File: config.mk
export PLATFORM = ihp-sg13g2
export DESIGN_NAME = his_peak_finder
export DESIGN_NICKNAME = d
export VERILOG_FILES = /design/src/rtl/his_peak_finder.sv
export SDC_FILE = /design/constraint.sdc
export NUM_CORES = 1
export LEC_CHECK = 0
export BUFFER_PORTS_ARGS = -buffer_cell sg13g2_buf_4
export CAP_MARGIN = 20
export CORE_MARGIN = 24
export CORE_UTILIZATION = 50
export CTS_CLUSTER_DIAMETER = 40
export DETAILED_ROUTE_END_ITERATION = 8
export HOLD_SLACK_MARGIN = 0.02
export PLACE_DENSITY = 0.72
export REMOVE_ABC_BUFFERS = 1
export SKIP_CTS_REPAIR_TIMING = 1
export SLEW_MARGIN = 20
export SYNTH_ARGS = -nofsm -noshare
export SYNTH_HDL_FRONTEND = slang
export SYNTH_SLANG_ARGS = --single-unit
File: constraint.sdc
create_clock -name i_clk -period 2.04 [get_ports i_clk]
set_clock_uncertainty 0.1 [all_clocks]
set_input_delay 0.408 -clock i_clk [delete_from_list [all_inputs] [get_ports i_clk]]
set_output_delay 0.408 -clock i_clk [all_outputs]
set_load 0.005 [all_outputs]
File: src/rtl/his_peak_finder.sv
// Histogram peak finder: scans every bin of every pixel through SRAM port b and
// reports the first-occurring maximum bin per pixel, then pulses done.
//
// state  | meaning
// IDLE   | read port off, waiting for start
// READ   | issuing one bin address per cycle for the current pixel
// DRAIN  | port off, last bin's read data compared
// REPORT | peak fields strobed for the current pixel
// DONE   | done strobe, last busy cycle
module his_peak_finder #(
  parameter int BIN_NUM   = 16,
  parameter int PIXEL_NUM = 4,
  parameter int ADDR_W    = 6,
  parameter int CNT_W     = 8,
  parameter int BIN_W     = 4,
  parameter int PIX_W     = (PIXEL_NUM > 1) ? $clog2(PIXEL_NUM) : 1
) (
  input  logic              i_clk,
  input  logic              i_res,
  input  logic              i_start,
  input  logic [CNT_W-1:0]  i_counts,
  output logic [ADDR_W-1:0] o_raddr,
  output logic              o_r_enable,
  output logic              o_read_flag,
  output logic              o_busy,
  output logic              o_peak_valid,
  output logic [PIX_W-1:0]  o_peak_pixel,
  output logic [BIN_W-1:0]  o_peak_bin,
  output logic [CNT_W-1:0]  o_peak_count,
  output logic              o_peak_hit,
  output logic              o_done
);

  typedef enum logic [2:0] {S_IDLE, S_READ, S_DRAIN, S_REPORT, S_DONE} state_t;

  localparam logic [BIN_W-1:0] LAST_BIN = BIN_W'(BIN_NUM - 1);
  localparam logic [PIX_W-1:0] LAST_PIX = PIX_W'(PIXEL_NUM - 1);

  state_t r_state, w_state_nxt;

  logic [PIX_W-1:0]  r_pixel, w_pixel_nxt;
  logic [BIN_W-1:0]  r_bin, w_bin_nxt;
  logic [ADDR_W-1:0] r_raddr, w_raddr_nxt;
  logic              r_r_enable, w_r_enable_nxt;
  logic              r_read_flag, w_read_flag_nxt;
  logic              r_busy, w_busy_nxt;
  logic              r_tag, w_tag_nxt;
  logic [BIN_W-1:0]  r_tag_bin, w_tag_bin_nxt;
  logic [CNT_W-1:0]  r_max, w_max_nxt;
  logic [BIN_W-1:0]  r_idx, w_idx_nxt;
  logic              r_peak_valid, w_peak_valid_nxt;
  logic [PIX_W-1:0]  r_peak_pixel, w_peak_pixel_nxt;
  logic [BIN_W-1:0]  r_peak_bin, w_peak_bin_nxt;
  logic [CNT_W-1:0]  r_peak_count, w_peak_count_nxt;
  logic              r_peak_hit, w_peak_hit_nxt;
  logic              r_done, w_done_nxt;

  logic              w_upd;
  logic [CNT_W-1:0]  w_max;
  logic [BIN_W-1:0]  w_idx;

  // Strict compare keeps the earliest bin on ties.
  assign w_upd = r_tag && (i_counts > r_max);
  assign w_max = w_upd ? i_counts  : r_max;
  assign w_idx = w_upd ? r_tag_bin : r_idx;

  always_ff @(posedge i_clk) begin
    if (!i_res) r_state <= S_IDLE;
    else        r_state <= w_state_nxt;
  end

  always_comb begin
    w_state_nxt      = r_state;
    w_pixel_nxt      = r_pixel;
    w_bin_nxt        = r_bin;
    w_raddr_nxt      = r_raddr;
    w_r_enable_nxt   = r_r_enable;
    w_read_flag_nxt  = r_read_flag;
    w_busy_nxt       = r_busy;
    w_tag_nxt        = 1'b0;
    w_tag_bin_nxt    = r_tag_bin;
    w_max_nxt        = w_max;
    w_idx_nxt        = w_idx;
    w_peak_valid_nxt = 1'b0;
    w_peak_pixel_nxt = r_peak_pixel;
    w_peak_bin_nxt   = r_peak_bin;
    w_peak_count_nxt = r_peak_count;
    w_peak_hit_nxt   = r_peak_hit;
    w_done_nxt       = 1'b0;
    case (r_state)
      S_IDLE: begin
        if (i_start) begin
          w_state_nxt     = S_READ;
          w_pixel_nxt     = '0;
          w_bin_nxt       = '0;
          w_raddr_nxt     = '0;
          w_r_enable_nxt  = 1'b0;
          w_read_flag_nxt = 1'b1;
          w_busy_nxt      = 1'b1;
          w_max_nxt       = '0;
          w_idx_nxt       = '0;
        end
      end
      S_READ: begin
        w_tag_nxt     = 1'b1;
        w_tag_bin_nxt = r_bin;
        if (r_bin == LAST_BIN) begin
          w_state_nxt     = S_DRAIN;
          w_r_enable_nxt  = 1'b1;
          w_read_flag_nxt = 1'b0;
        end else begin
          w_bin_nxt   = r_bin + BIN_W'(1);
          w_raddr_nxt = r_raddr + ADDR_W'(1);
        end
      end
      S_DRAIN: begin
        w_state_nxt      = S_REPORT;
        w_peak_valid_nxt = 1'b1;
        w_peak_pixel_nxt = r_pixel;
        w_peak_bin_nxt   = w_idx;
        w_peak_count_nxt = w_max;
        w_peak_hit_nxt   = (w_max != '0);
        w_max_nxt        = '0;
        w_idx_nxt        = '0;
      end
      S_REPORT: begin
        if (r_pixel != LAST_PIX) begin
          // Pixels are contiguous in the SRAM, so the address simply continues.
          w_state_nxt     = S_READ;
          w_pixel_nxt     = r_pixel + PIX_W'(1);
          w_bin_nxt       = '0;
          w_raddr_nxt     = r_raddr + ADDR_W'(1);
          w_r_enable_nxt  = 1'b0;
          w_read_flag_nxt = 1'b1;
        end else begin
          w_state_nxt = S_DONE;
          w_done_nxt  = 1'b1;
        end
      end
      S_DONE: begin
        w_state_nxt = S_IDLE;
        w_busy_nxt  = 1'b0;
      end
      default: w_state_nxt = S_IDLE;
    endcase
  end

  always_ff @(posedge i_clk) begin
    if (!i_res) begin
      r_pixel      <= '0;
      r_bin        <= '0;
      r_raddr      <= '0;
      r_r_enable   <= 1'b1;
      r_read_flag  <= 1'b0;
      r_busy       <= 1'b0;
      r_tag        <= 1'b0;
      r_tag_bin    <= '0;
      r_max        <= '0;
      r_idx        <= '0;
      r_peak_valid <= 1'b0;
      r_peak_pixel <= '0;
      r_peak_bin   <= '0;
      r_peak_count <= '0;
      r_peak_hit   <= 1'b0;
      r_done       <= 1'b0;
    end else begin
      r_pixel      <= w_pixel_nxt;
      r_bin        <= w_bin_nxt;
      r_raddr      <= w_raddr_nxt;
      r_r_enable   <= w_r_enable_nxt;
      r_read_flag  <= w_read_flag_nxt;
      r_busy       <= w_busy_nxt;
      r_tag        <= w_tag_nxt;
      r_tag_bin    <= w_tag_bin_nxt;
      r_max        <= w_max_nxt;
      r_idx        <= w_idx_nxt;
      r_peak_valid <= w_peak_valid_nxt;
      r_peak_pixel <= w_peak_pixel_nxt;
      r_peak_bin   <= w_peak_bin_nxt;
      r_peak_count <= w_peak_count_nxt;
      r_peak_hit   <= w_peak_hit_nxt;
      r_done       <= w_done_nxt;
    end
  end

  assign o_raddr      = r_raddr;
  assign o_r_enable   = r_r_enable;
  assign o_read_flag  = r_read_flag;
  assign o_busy       = r_busy;
  assign o_peak_valid = r_peak_valid;
  assign o_peak_pixel = r_peak_pixel;
  assign o_peak_bin   = r_peak_bin;
  assign o_peak_count = r_peak_count;
  assign o_peak_hit   = r_peak_hit;
  assign o_done       = r_done;

endmodule

* Word level (Yosys, flattened, before mapping)
Index checks and enable logic that the tools add are counted. Widths: inputs -> output; s select.
Word-level totals: input bits 11, word-level logic and storage cells 76, bits in read-only memories 0, memories kept 0, register bits 52, output and inout port bits 26, bits in writable memories 0, bits in latches 0
Cells by class: $lt $le $gt $ge 1, $add $sub $neg 3, shifts and indexed selects 0, multipliers 0, div/mod/pow operators 0, reduce and logical (&&, ||, !) cells 12, muxes and demuxes 33, equality and inequality tests 10, bitwise logic cells 0
Operator list (number):
- $mux 4 | 5
- $mux 6 | 3
- $pmux 6 s3 | 1
- $mux 8 | 2
- $pmux 8 s2 | 1
- $pmux 3 s4 | 1
- $pmux 4 s3 | 1
- $ne 2x2->1 const B | 5
- $mux 1 | 9
- $mux 3 | 3
- $gt 8x8->1 | 1
- $pmux 4 s2 | 1
- $reduce_and 4->1 | 2
- $reduce_bool 8->1 | 1
- $add 6x1->6 const B | 1
- $eq 3x2->1 const B | 2
- $pmux 1 s3 | 2
- $reduce_and 2->1 | 3
- $add 4x1->4 const B | 1
- $eq 4x4->1 const B | 1
- $mux 2 | 2
- $pmux 2 s2 | 1
- $reduce_bool 2->1 | 2
- $eq 3x1->1 const B | 1
- 7 further kinds | 7

* Depth between registers and ports, before layout
Gate-level depths: netlist of run 1.
depth in word-level cells 5, depth in mapped cells 9, depth with buffers taken out 6

* Worst setup path before layout of run 1
No wires, ideal clock.
kind input-to-reg, start input i_counts[5], end register r_peak_bin[0] (netlist: o_peak_bin[0]), data required time 1.801 ns, path buffers 1, arrival time 1.273 ns, setup time 0.139 ns, setup slack 0.528 ns, stages 7, cell sequence xor2_1 or4_1 nor4_2 buf_2 nor3_1 mux2_1 a221oi_1
On the way: cells in the longest elaborated chain, start to end 3
Ends and longest elaborated chain:
- start: declaration | RTL line 21 | input logic [CNT_W-1:0] i_counts,
- $gt 8x8->1 | RTL line 63 | assign w_upd = r_tag && (i_counts > r_max);
- $logic_and 1x1->1 | RTL line 63
- $mux 4 | RTL line 65 | assign w_idx = w_upd ? r_tag_bin : r_idx;
- end signal: assignment | RTL line 179 | r_peak_bin <= w_peak_bin_nxt;
- end: declaration | RTL line 53 | logic [BIN_W-1:0] r_peak_bin, w_peak_bin_nxt;
No other way between the ends. A chain may end at the register's enable or synchronous reset.

* Worst setup path in the final report of run 1
start register r_max[6], end register r_peak_bin[0] (netlist: o_peak_bin[0])
On the way: cells in the longest elaborated chain, start to end 3
Ends and longest elaborated chain:
- start: declaration | RTL line 49 | logic [CNT_W-1:0] r_max, w_max_nxt;
- start signal: assignment | RTL line 175 | r_max <= w_max_nxt;
- $gt 8x8->1 | RTL line 63
- $logic_and 1x1->1 | RTL line 63
- $mux 4 | RTL line 65
No other way between the ends.

==> flow_summary.toml, run 1 <==
[hold_path]
whs_path_depth = 2
hold_class = "reg -> reg"

[floorplanning]
nWellTaps = 0
coreArea_um2 = 10000
initial_core_util = 0.521
io_pins = 37
fp-row-count = 26
die_w_um = 150
die_area_um2 = 22600
dieHeight_um = 150

[synthesis]
ys_top_cells_by_area = "dfrbpq_1 (49%), o21ai_1 (6.9%), nand2_1 (5.8%)"
synth_common_cells = "dfrbpq_1 (52), nand2_1 (42), o21ai_1 (40)"
synth-simple-area-share = 0.226
syn_area_per_cell_um2 = 15.5
yosys.area_share.xor_xnor = 0.0111
synth_top_area_share = 0.486
synth_top_area_cell = "dfrbpq_1"
ys_ff_latch = 52
synth_compound_area_frac = 0.163
synthCells = 338
ys_seq_area_frac = 0.486
synthDistinctLibCells = 31
synth_most_common_cell = "dfrbpq_1"
netlist_area_um2 = 5240
ys_warn_count = 1
muxShareOfSynthArea = 0.0485
synth_ff_type = "dfrbpq_1"
synth_comb_area_leader = "simple AND/OR/NAND/NOR gates"

[clock_network]
cts_inserted_buffers = 9
cts_tree = "done"
cts_root_buf = "buf_4"
cts.clk_slew.worst_paths_ns = 0.05
ctsHtreeMaxLevel = 3
clockBufferDepth = 2
clock_latency_ns = 0.23
cts.sinks = 52

[run]
max_cap_violations = 0

[drt]
vias = 2554
remaining_drc_errors = 0
routedWlPerCell_um = 20.8
ant_nets = 0
first_pass_iters = 4
wl_um = 9260
post_drt_via_cell_ratio = 5.74
drt-initial-drc-count = 174

[sta]
worst_pin_slew_ns = 0.300
maxSlewHeadroom = 0.880
period_needed_ns = 1.61
min_period_over_period = 0.789
rsz0062_at_grt = "false"
maxSlewViolCount = 0
setup_viol = 0
max_freq_mhz = 621
finalHoldViolations = 0
drv_fanout = 0

[final_layout]
finalInstanceArea_um2 = 6300
area_growth_pct = 20.2
final-instance-count-excl-fill = 445
antenna_cells = 0
drive_above_1_share = 0.108
finalNetCount = 454

[power_and_ir_drop]
power_leakage_nw = 257
irDropWorstVdd_mv = 1.98
power_density_nw_per_um2 = 305

[critical_path]
cp_max_fo = 8
worst-setup-path-type = "reg -> reg"
crit_path_start_kind = "register"
crit_required_ns = 2.03
reg2regPathDepth = 8
arrival_ns = 1.60
endpoint_kind = "register"

[grt]
metal3_usage = 0.0922
use_metal2 = 0.155
grt_pass1_vias = 2658
top_usage_layer = "Metal2"
grt_antenna_before_repair = 0
grt_first_pass_wirelength_um = 15700
metal4_usage = 0
grt-ovfl-total = 0
grt_max_degree = 9
grtUsageTotal = 0.0600

[placement]
placed_area_um2 = 6150
numPlacedInstances = 432
place_congestion = 0.454
port_buffers = 36
post-dp-hpwl_um = 7280

[outcome]
status = "finished clean"
[flip-flops by register name (all words and copies together), names as in the netlist, 2 cells and up]
register / flops
o_peak_count: 8
o_peak_bin: 4
r_tag_bin: 4
r_idx: 4
r_state: 3
o_peak_pixel: 2
o_raddr: 6
r_bin: 4
r_max: 8
r_pixel: 2
[placed cells by master, fill, tap and decap left out, types with 2 or more instances in the layout]
cell type  netlist  layout
xnor2_1          2       2
o21ai_1         40      40
a21oi_1         25      25
buf_1           13      30
nor2_1          26      26
xor2_1           2       2
nand2_1         42      42
a221oi_1        14      14
nand3b_1         2       2
nor2b_1          5       5
mux2_1          14      14
buf_4            1      45
a21o_1           3       3
and4_1           2       2
nor3_1          20      20
dfrbpq_1        52      52
and2_1           6       6
inv_1           22      26
nand4_1         13      13
tiehi            1      52
or2_1            3       3
nand2b_1         6       6
a22oi_1          2       2
nand3_1          7       7
[worst max-delay path, cell delays in order, from the launching register on]
cell and delay, ns:
dfrbpq_1 0.23, nor2b_1 0.11, or4_1 0.23, nor4_2 0.14, buf_1 0.13, buf_1 0.18, nor3_1 0.08, mux2_1 0.13
a221oi_1 0.13
[cells by family (layout without fill, tap and decap cells)]
group | after synthesis | count (layout)
compound gates | 84 | 84
mux | 14 | 14
buf+inv | 46 | 102
other cells | 1 | 52
simple gates | 137 | 137
flops | 52 | 52
xor+xnor | 4 | 4
[worst paths after layout]
kind	start	slack, ns	end
max	r_max[6]	0.43	o_peak_bin[0]
min	o_peak_pixel[1]	0.21	o_peak_pixel[1]
max reg2reg	r_max[6]	0.43	o_peak_bin[0]
min reg2reg	o_peak_pixel[1]	0.21	o_peak_pixel[1]
[area by class of cell]
cell class                 instances  area, um2
clock buffer                       9        131
clock inverter                     4       21.8
fill                             551       3750
inverter                          22        120
multi-input combinational        239       2350
sequential                        52       2550
tie                               52        377
timing repair buffer              67        749
[routing by layer]
metal | vias to the layer above | wire length [um]
Metal3 | 43 | 3960
Metal1 | 1384 | -
Metal2 | 1127 | 5100
Metal4 | 0 | 193
Metal5 | - | 0
[power breakdown]
group          switching [W]  internal [W]
clock network       0.000217      0.000169
logic              0.0000793     0.0000535
registers          0.0000106       0.00139
[through the flow]
| stage | TNS, ns | hold WS [ns] | utilization | total power [W] | worst slack, ns |
|---|---|---|---|---|---|
| finish | 0 | 0.211 | 0.627 | 0.00192 | 0.430 |
| global route | 0 | 0.233 | 0.627 | 0.00199 | 0.305 |
| CTS | 0 | 0.214 | 0.627 | 0.00193 | 0.432 |
| detailed placement | 0 | 0.200 | 0.612 | 0.00155 | 0.206 |
| global placement | 0 | 0.192 | 0.612 | 0.00155 | 0.258 |
| floorplan | -1.09 | 0.181 | - | 0.00150 | -0.150 |
Power figures use the tool's default switching activity.
==> run 2: changes to the inputs <==
Clock period 2.04 ns to 1.6 ns, I/O delays scaled along.
==> run 2 against run 1 <==
Fmax grew 6.6%. Non-clock buffer count rose by 13. Critical path depth is 1 lower. Sequential cell count stayed put. Worst setup slack lost 0.34 ns. Sequential power rose by 27%. Critical endpoint is now o_peak_bin[3]. Largest power group unchanged. Largest cell class unchanged.
==> flow_summary.toml, run 2 (synthesis results as in run 1) <==
[grt]
grtUsageTotal = 0.0636
grt_max_degree = 9
grt-ovfl-total = 0
grt_pass1_vias = 2738
grt_first_pass_wirelength_um = 16400
grt_antenna_before_repair = 0

[critical_path]
worst-setup-path-type = "reg -> reg"
crit_required_ns = 1.59
crit_path_start_kind = "register"
endpoint_kind = "register"
cp_max_fo = 8
arrival_ns = 1.50

[power_and_ir_drop]
power_leakage_nw = 254
irDropWorstVdd_mv = 4.90
power_density_nw_per_um2 = 383

[clock_network]
cts.clk_slew.worst_paths_ns = 0.06
clock_latency_ns = 0.24
ctsHtreeMaxLevel = 3
cts.sinks = 52
cts_root_buf = "buf_4"
cts_inserted_buffers = 9
cts_tree = "done"
clockBufferDepth = 2

[floorplanning]
io_pins = 37
die_w_um = 150
fp-row-count = 26
die_area_um2 = 22600
coreArea_um2 = 10000
initial_core_util = 0.521
nWellTaps = 0
dieHeight_um = 150

[sta]
drv_fanout = 0
min_period_over_period = 0.944
post-route-worst-setup-slack_ns = 0.0891
rsz0062_at_grt = "false"
setup_viol = 0
period_needed_ns = 1.51
setup_tns_ns = 0
worst_pin_slew_ns = 0.242
maxSlewViolCount = 0
max_freq_mhz = 662
finalHoldViolations = 0
maxSlewHeadroom = 0.903

[final_layout]
finalNetCount = 467
drive_above_1_share = 0.124
antenna_cells = 0
multiInputGateArea_um2 = 2350
n_fill_cell = 524
final_cell_mix = "dfrbpq_1 (52), tiehi (52), buf_4 (45)"
seqCellArea_um2 = 2550
area_growth_pct = 23.1

[drt]
wl_um = 9950
route.metal3.wl_um = 4210
remaining_drc_errors = 0
dr_wl_metal4_um = 449
routedWlPerCell_um = 21.7
ant_nets = 0
post_drt_via_cell_ratio = 5.74
first_pass_iters = 4
wl_metal2_um = 5300
drt-initial-drc-count = 210
vias = 2627

[run]
max_cap_violations = 0

[hold_path]
hold_class = "in -> reg"

[placement]
port_buffers = 36
place_congestion = 0.455
dp_slack_ns = -0.0612
post-dp-hpwl_um = 7750

[outcome]
status = "finished clean"
-- run 2: final timing paths --
kind	start	end	slack, ns	cells after the start
worst min register to register	o_peak_count[0]	o_peak_count[0]	0.21	2
worst min-delay path	i_counts[7]	r_max[7]	0.16	3
worst max register to register	r_max[5]	o_peak_bin[3]	0.09	7
worst max-delay path	r_max[5]	o_peak_bin[3]	0.09	7
-- run 2: per-layer routing --
layer,global-route usage,vias to the layer above,share of wire
Metal5,0,-,0
Metal1,-,1407,-
Metal3,0.0971,81,0.42
Metal4,0,0,0.045
Metal2,0.165,1139,0.53
-- run 2: cell type report --
cell class | count | share of cell area
clock buffers | 9 | 0.0202
clock inverters | 4 | 0.00337
inverters | 22 | 0.0186
multi-input cells | 239 | 0.364
flip-flops and latches | 52 | 0.395
tie cells | 52 | 0.0585
repair buffers | 80 | 0.140
-- run 2: stage by stage --
step,hold WS (ns),cell area (um2),cells,total power (W),util
after CTS,0.150,6450,458,0.00249,0.642
final,0.163,6450,458,0.00247,0.642
after detailed placement,0.203,6300,445,0.00199,0.627
after floorplan,0.181,5400,365,0.00191,-
after global routing,0.143,6450,458,0.00256,0.642
after global placement,0.190,6300,445,0.00198,0.627
-- run 2: worst max-delay path: stages, from the launching register on --
cell	delay, ns
dfrbpq_1	0.24
xor2_1	0.12
or4_1	0.22
o21ai_1	0.13
buf_1	0.14
buf_8	0.11
mux2_1	0.16
a221oi_1	0.14
-- run 2: report_power, final --
group	total [W]	internal, W	switching [W]
registers	0.00178	0.00177	0.0000131
logic	0.000182	0.0000756	0.000106
clock network	0.000508	0.000215	0.000292
total	0.00247	0.00206	0.000412
==> run 3: changes to the inputs <==
Settings changed: ABC_AREA set to 1, PLACE_DENSITY 0.72 to 0.73.
==> run 3 against run 2 <==
First-iteration DRC count decreased by 35%. Cell count down 8.3%. Sequential share of layout area increased by 4.9 points. Register-to-register slack better by 0.06 ns. Clock-buffer cell count unchanged. Non-clock buffer count is 23 lower. Area after synthesis down 12%.
==> flow_summary.toml, run 3 <==
[sta]
maxSlewHeadroom = 0.923
setup_viol = 0
drv_fanout = 0
period_needed_ns = 1.45
maxSlewViolCount = 0
max_freq_mhz = 691
min_period_over_period = 0.905
finalHoldViolations = 0
worst_pin_slew_ns = 0.193
rsz0062_at_grt = "false"

[grt]
grt-ovfl-total = 0
grt_max_degree = 9
grt_antenna_before_repair = 0
grt_first_pass_wirelength_um = 12700
grtUsageTotal = 0.0558
grt_pass1_vias = 2203

[floorplanning]
initial_core_util = 0.530
coreArea_um2 = 8670
die_w_um = 144
io_pins = 37
nWellTaps = 0
die_area_um2 = 20700
fp-row-count = 24
dieHeight_um = 144

[power_and_ir_drop]
irDropWorstVdd_mv = 5.45
power_w = 0.00273
power_density_nw_per_um2 = 475
power_leakage_nw = 206

[synthesis]
synth_ff_type = "dfrbpq_1"
syn_area_per_cell_um2 = 14.9
synth_top_area_share = 0.555
netlist_area_um2 = 4590
ys_warn_count = 1
ys_top_cells_by_area = "dfrbpq_1 (56%), nand2_1 (8.2%), a21oi_1 (7.1%)"
synthDistinctLibCells = 22
synth_top_area_cell = "dfrbpq_1"
synth_common_cells = "dfrbpq_1 (52), nand2_1 (52), nor2_1 (40)"
synthCells = 307
ys_seq_area_frac = 0.555
ys_ff_latch = 52

[drt]
remaining_drc_errors = 0
drt-initial-drc-count = 137
first_pass_iters = 4
ant_nets = 0
wl_metal2_um = 4450
wl_um = 7810
post_drt_via_cell_ratio = 5.06
dr_wl_metal4_um = 65
routedWlPerCell_um = 18.6
vias = 2126
route.metal3.wl_um = 3300
top_layer_used = "Metal4"

[final_layout]
area_growth_pct = 25.1
antenna_cells = 0
finalInstanceArea_um2 = 5740
finalNetCount = 429
final_cell_mix = "nand2_1 (52), dfrbpq_1 (52), tiehi (52)"
drive_above_1_share = 0.160

[critical_path]
rrSetupSlack_ns = 0.15
worst-setup-path-type = "reg -> reg"
crit_required_ns = 1.63
reg2regPathDepth = 14
r2r_start = "r_max[6]"
crit_path_start_kind = "register"
endpoint_kind = "register"
arrival_ns = 1.48
cp_max_fo = 8
r2r-end = "o_peak_hit"

[clock_network]
cts_inserted_buffers = 9
cts.sinks = 52
cts_root_buf = "buf_4"
cts_tree = "done"
clockBufferDepth = 2
cts.clk_slew.worst_paths_ns = 0.05
clock_latency_ns = 0.23
ctsHtreeMaxLevel = 3

[outcome]
status = "finished clean"

[placement]
placed_area_um2 = 5590
post-dp-hpwl_um = 6310
place_congestion = 0.464
port_buffers = 36

[hold_path]
whs_path_depth = 3
whs_endpoint = "o_raddr[5]"
hold_class = "in -> reg"
hp-start = "i_res"

[run]
max_cap_violations = 0
## run 3: cell count changes after synthesis, moves of 9 or more
| cell | previous run | this run |
|---|---|---|
| inv_1 | 22 | 36 |
| nor3_1 | 20 | 8 |
| nand4_1 | 13 | 1 |
| nand2_1 | 42 | 52 |
| a221oi_1 | 14 | 0 |
| nor2_1 | 26 | 40 |
| a21oi_1 | 25 | 36 |
| o21ai_1 | 40 | 27 |
| mux2_1 | 14 | 0 |
| buf_2 | 9 | 0 |
## run 3: final cells by class
type	count	area, um2
clock buffer	9	131
fill	458	2920
tie	52	377
clock inverter	4	21.8
sequential	52	2550
inverter	40	225
timing repair buffer	57	697
multi-input combinational	206	1740
## run 3: worst max-delay path by stage
stage,startpoint,cells after the start,to
detailed placement,i_counts[6],16,o_peak_hit
CTS,r_max[6],14,o_peak_hit
global placement,i_counts[7],13,o_peak_hit
finish,r_max[6],14,o_peak_hit
floorplan,i_counts[7],11,o_peak_hit
global route,r_max[6],14,o_peak_hit
## run 3: cells by family (layout without fill, tap and decap cells)
kind of cell	after synthesis	after routing	share of synthesized area
AOI/OAI and AO/OA	63	63	0.125
buffers and inverters	48	110	0.0633
other	1	52	0.00158
DFF	52	52	0.555
and+or+nand+nor	143	143	0.255
## run 3: metal layers
metal   vias up  track usage
Metal4        0            0
Metal5        -            0
Metal1     1190            -
Metal2      911        0.142
Metal3       25       0.0871
## run 3: power by group
| group | total [W] | internal (W) | switching, W |
|---|---|---|---|
| Combinational | 0.000345 | 0.000145 | 0.000199 |
| Clock | 0.000491 | 0.000215 | 0.000276 |
| Sequential | 0.00189 | 0.00186 | 0.0000323 |
| Total | 0.00273 | 0.00222 | 0.000507 |
## run 3: through the flow
step | TNS [ns] | std cells | hold slack, ns | utilization | worst slack (ns)
floorplan | 0 | 350 | 0.168 | - | 0.114
global placement | 0 | 407 | 0.180 | 0.645 | 0.000938
detailed placement | -0.0162 | 407 | 0.183 | 0.645 | -0.0162
CTS | 0 | 420 | 0.165 | 0.663 | 0.151
global route | 0 | 420 | 0.172 | 0.663 | 0.0319
finish | 0 | 420 | 0.178 | 0.663 | 0.152
## run 3: worst max-delay path, stage by stage, from the launching register on
cell and delay [ns]:
dfrbpq_1 0.20, nand2b_2 0.13, nand2_2 0.04, nor2_2 0.04, nand2_2 0.04, nor2_1 0.05
nor2b_2 0.13, nand2_2 0.11, buf_8 0.10, nand2_1 0.04, nand2_1 0.05, nor2_1 0.09
nand3_1 0.12, nor2b_1 0.07, nor2b_1 0.04
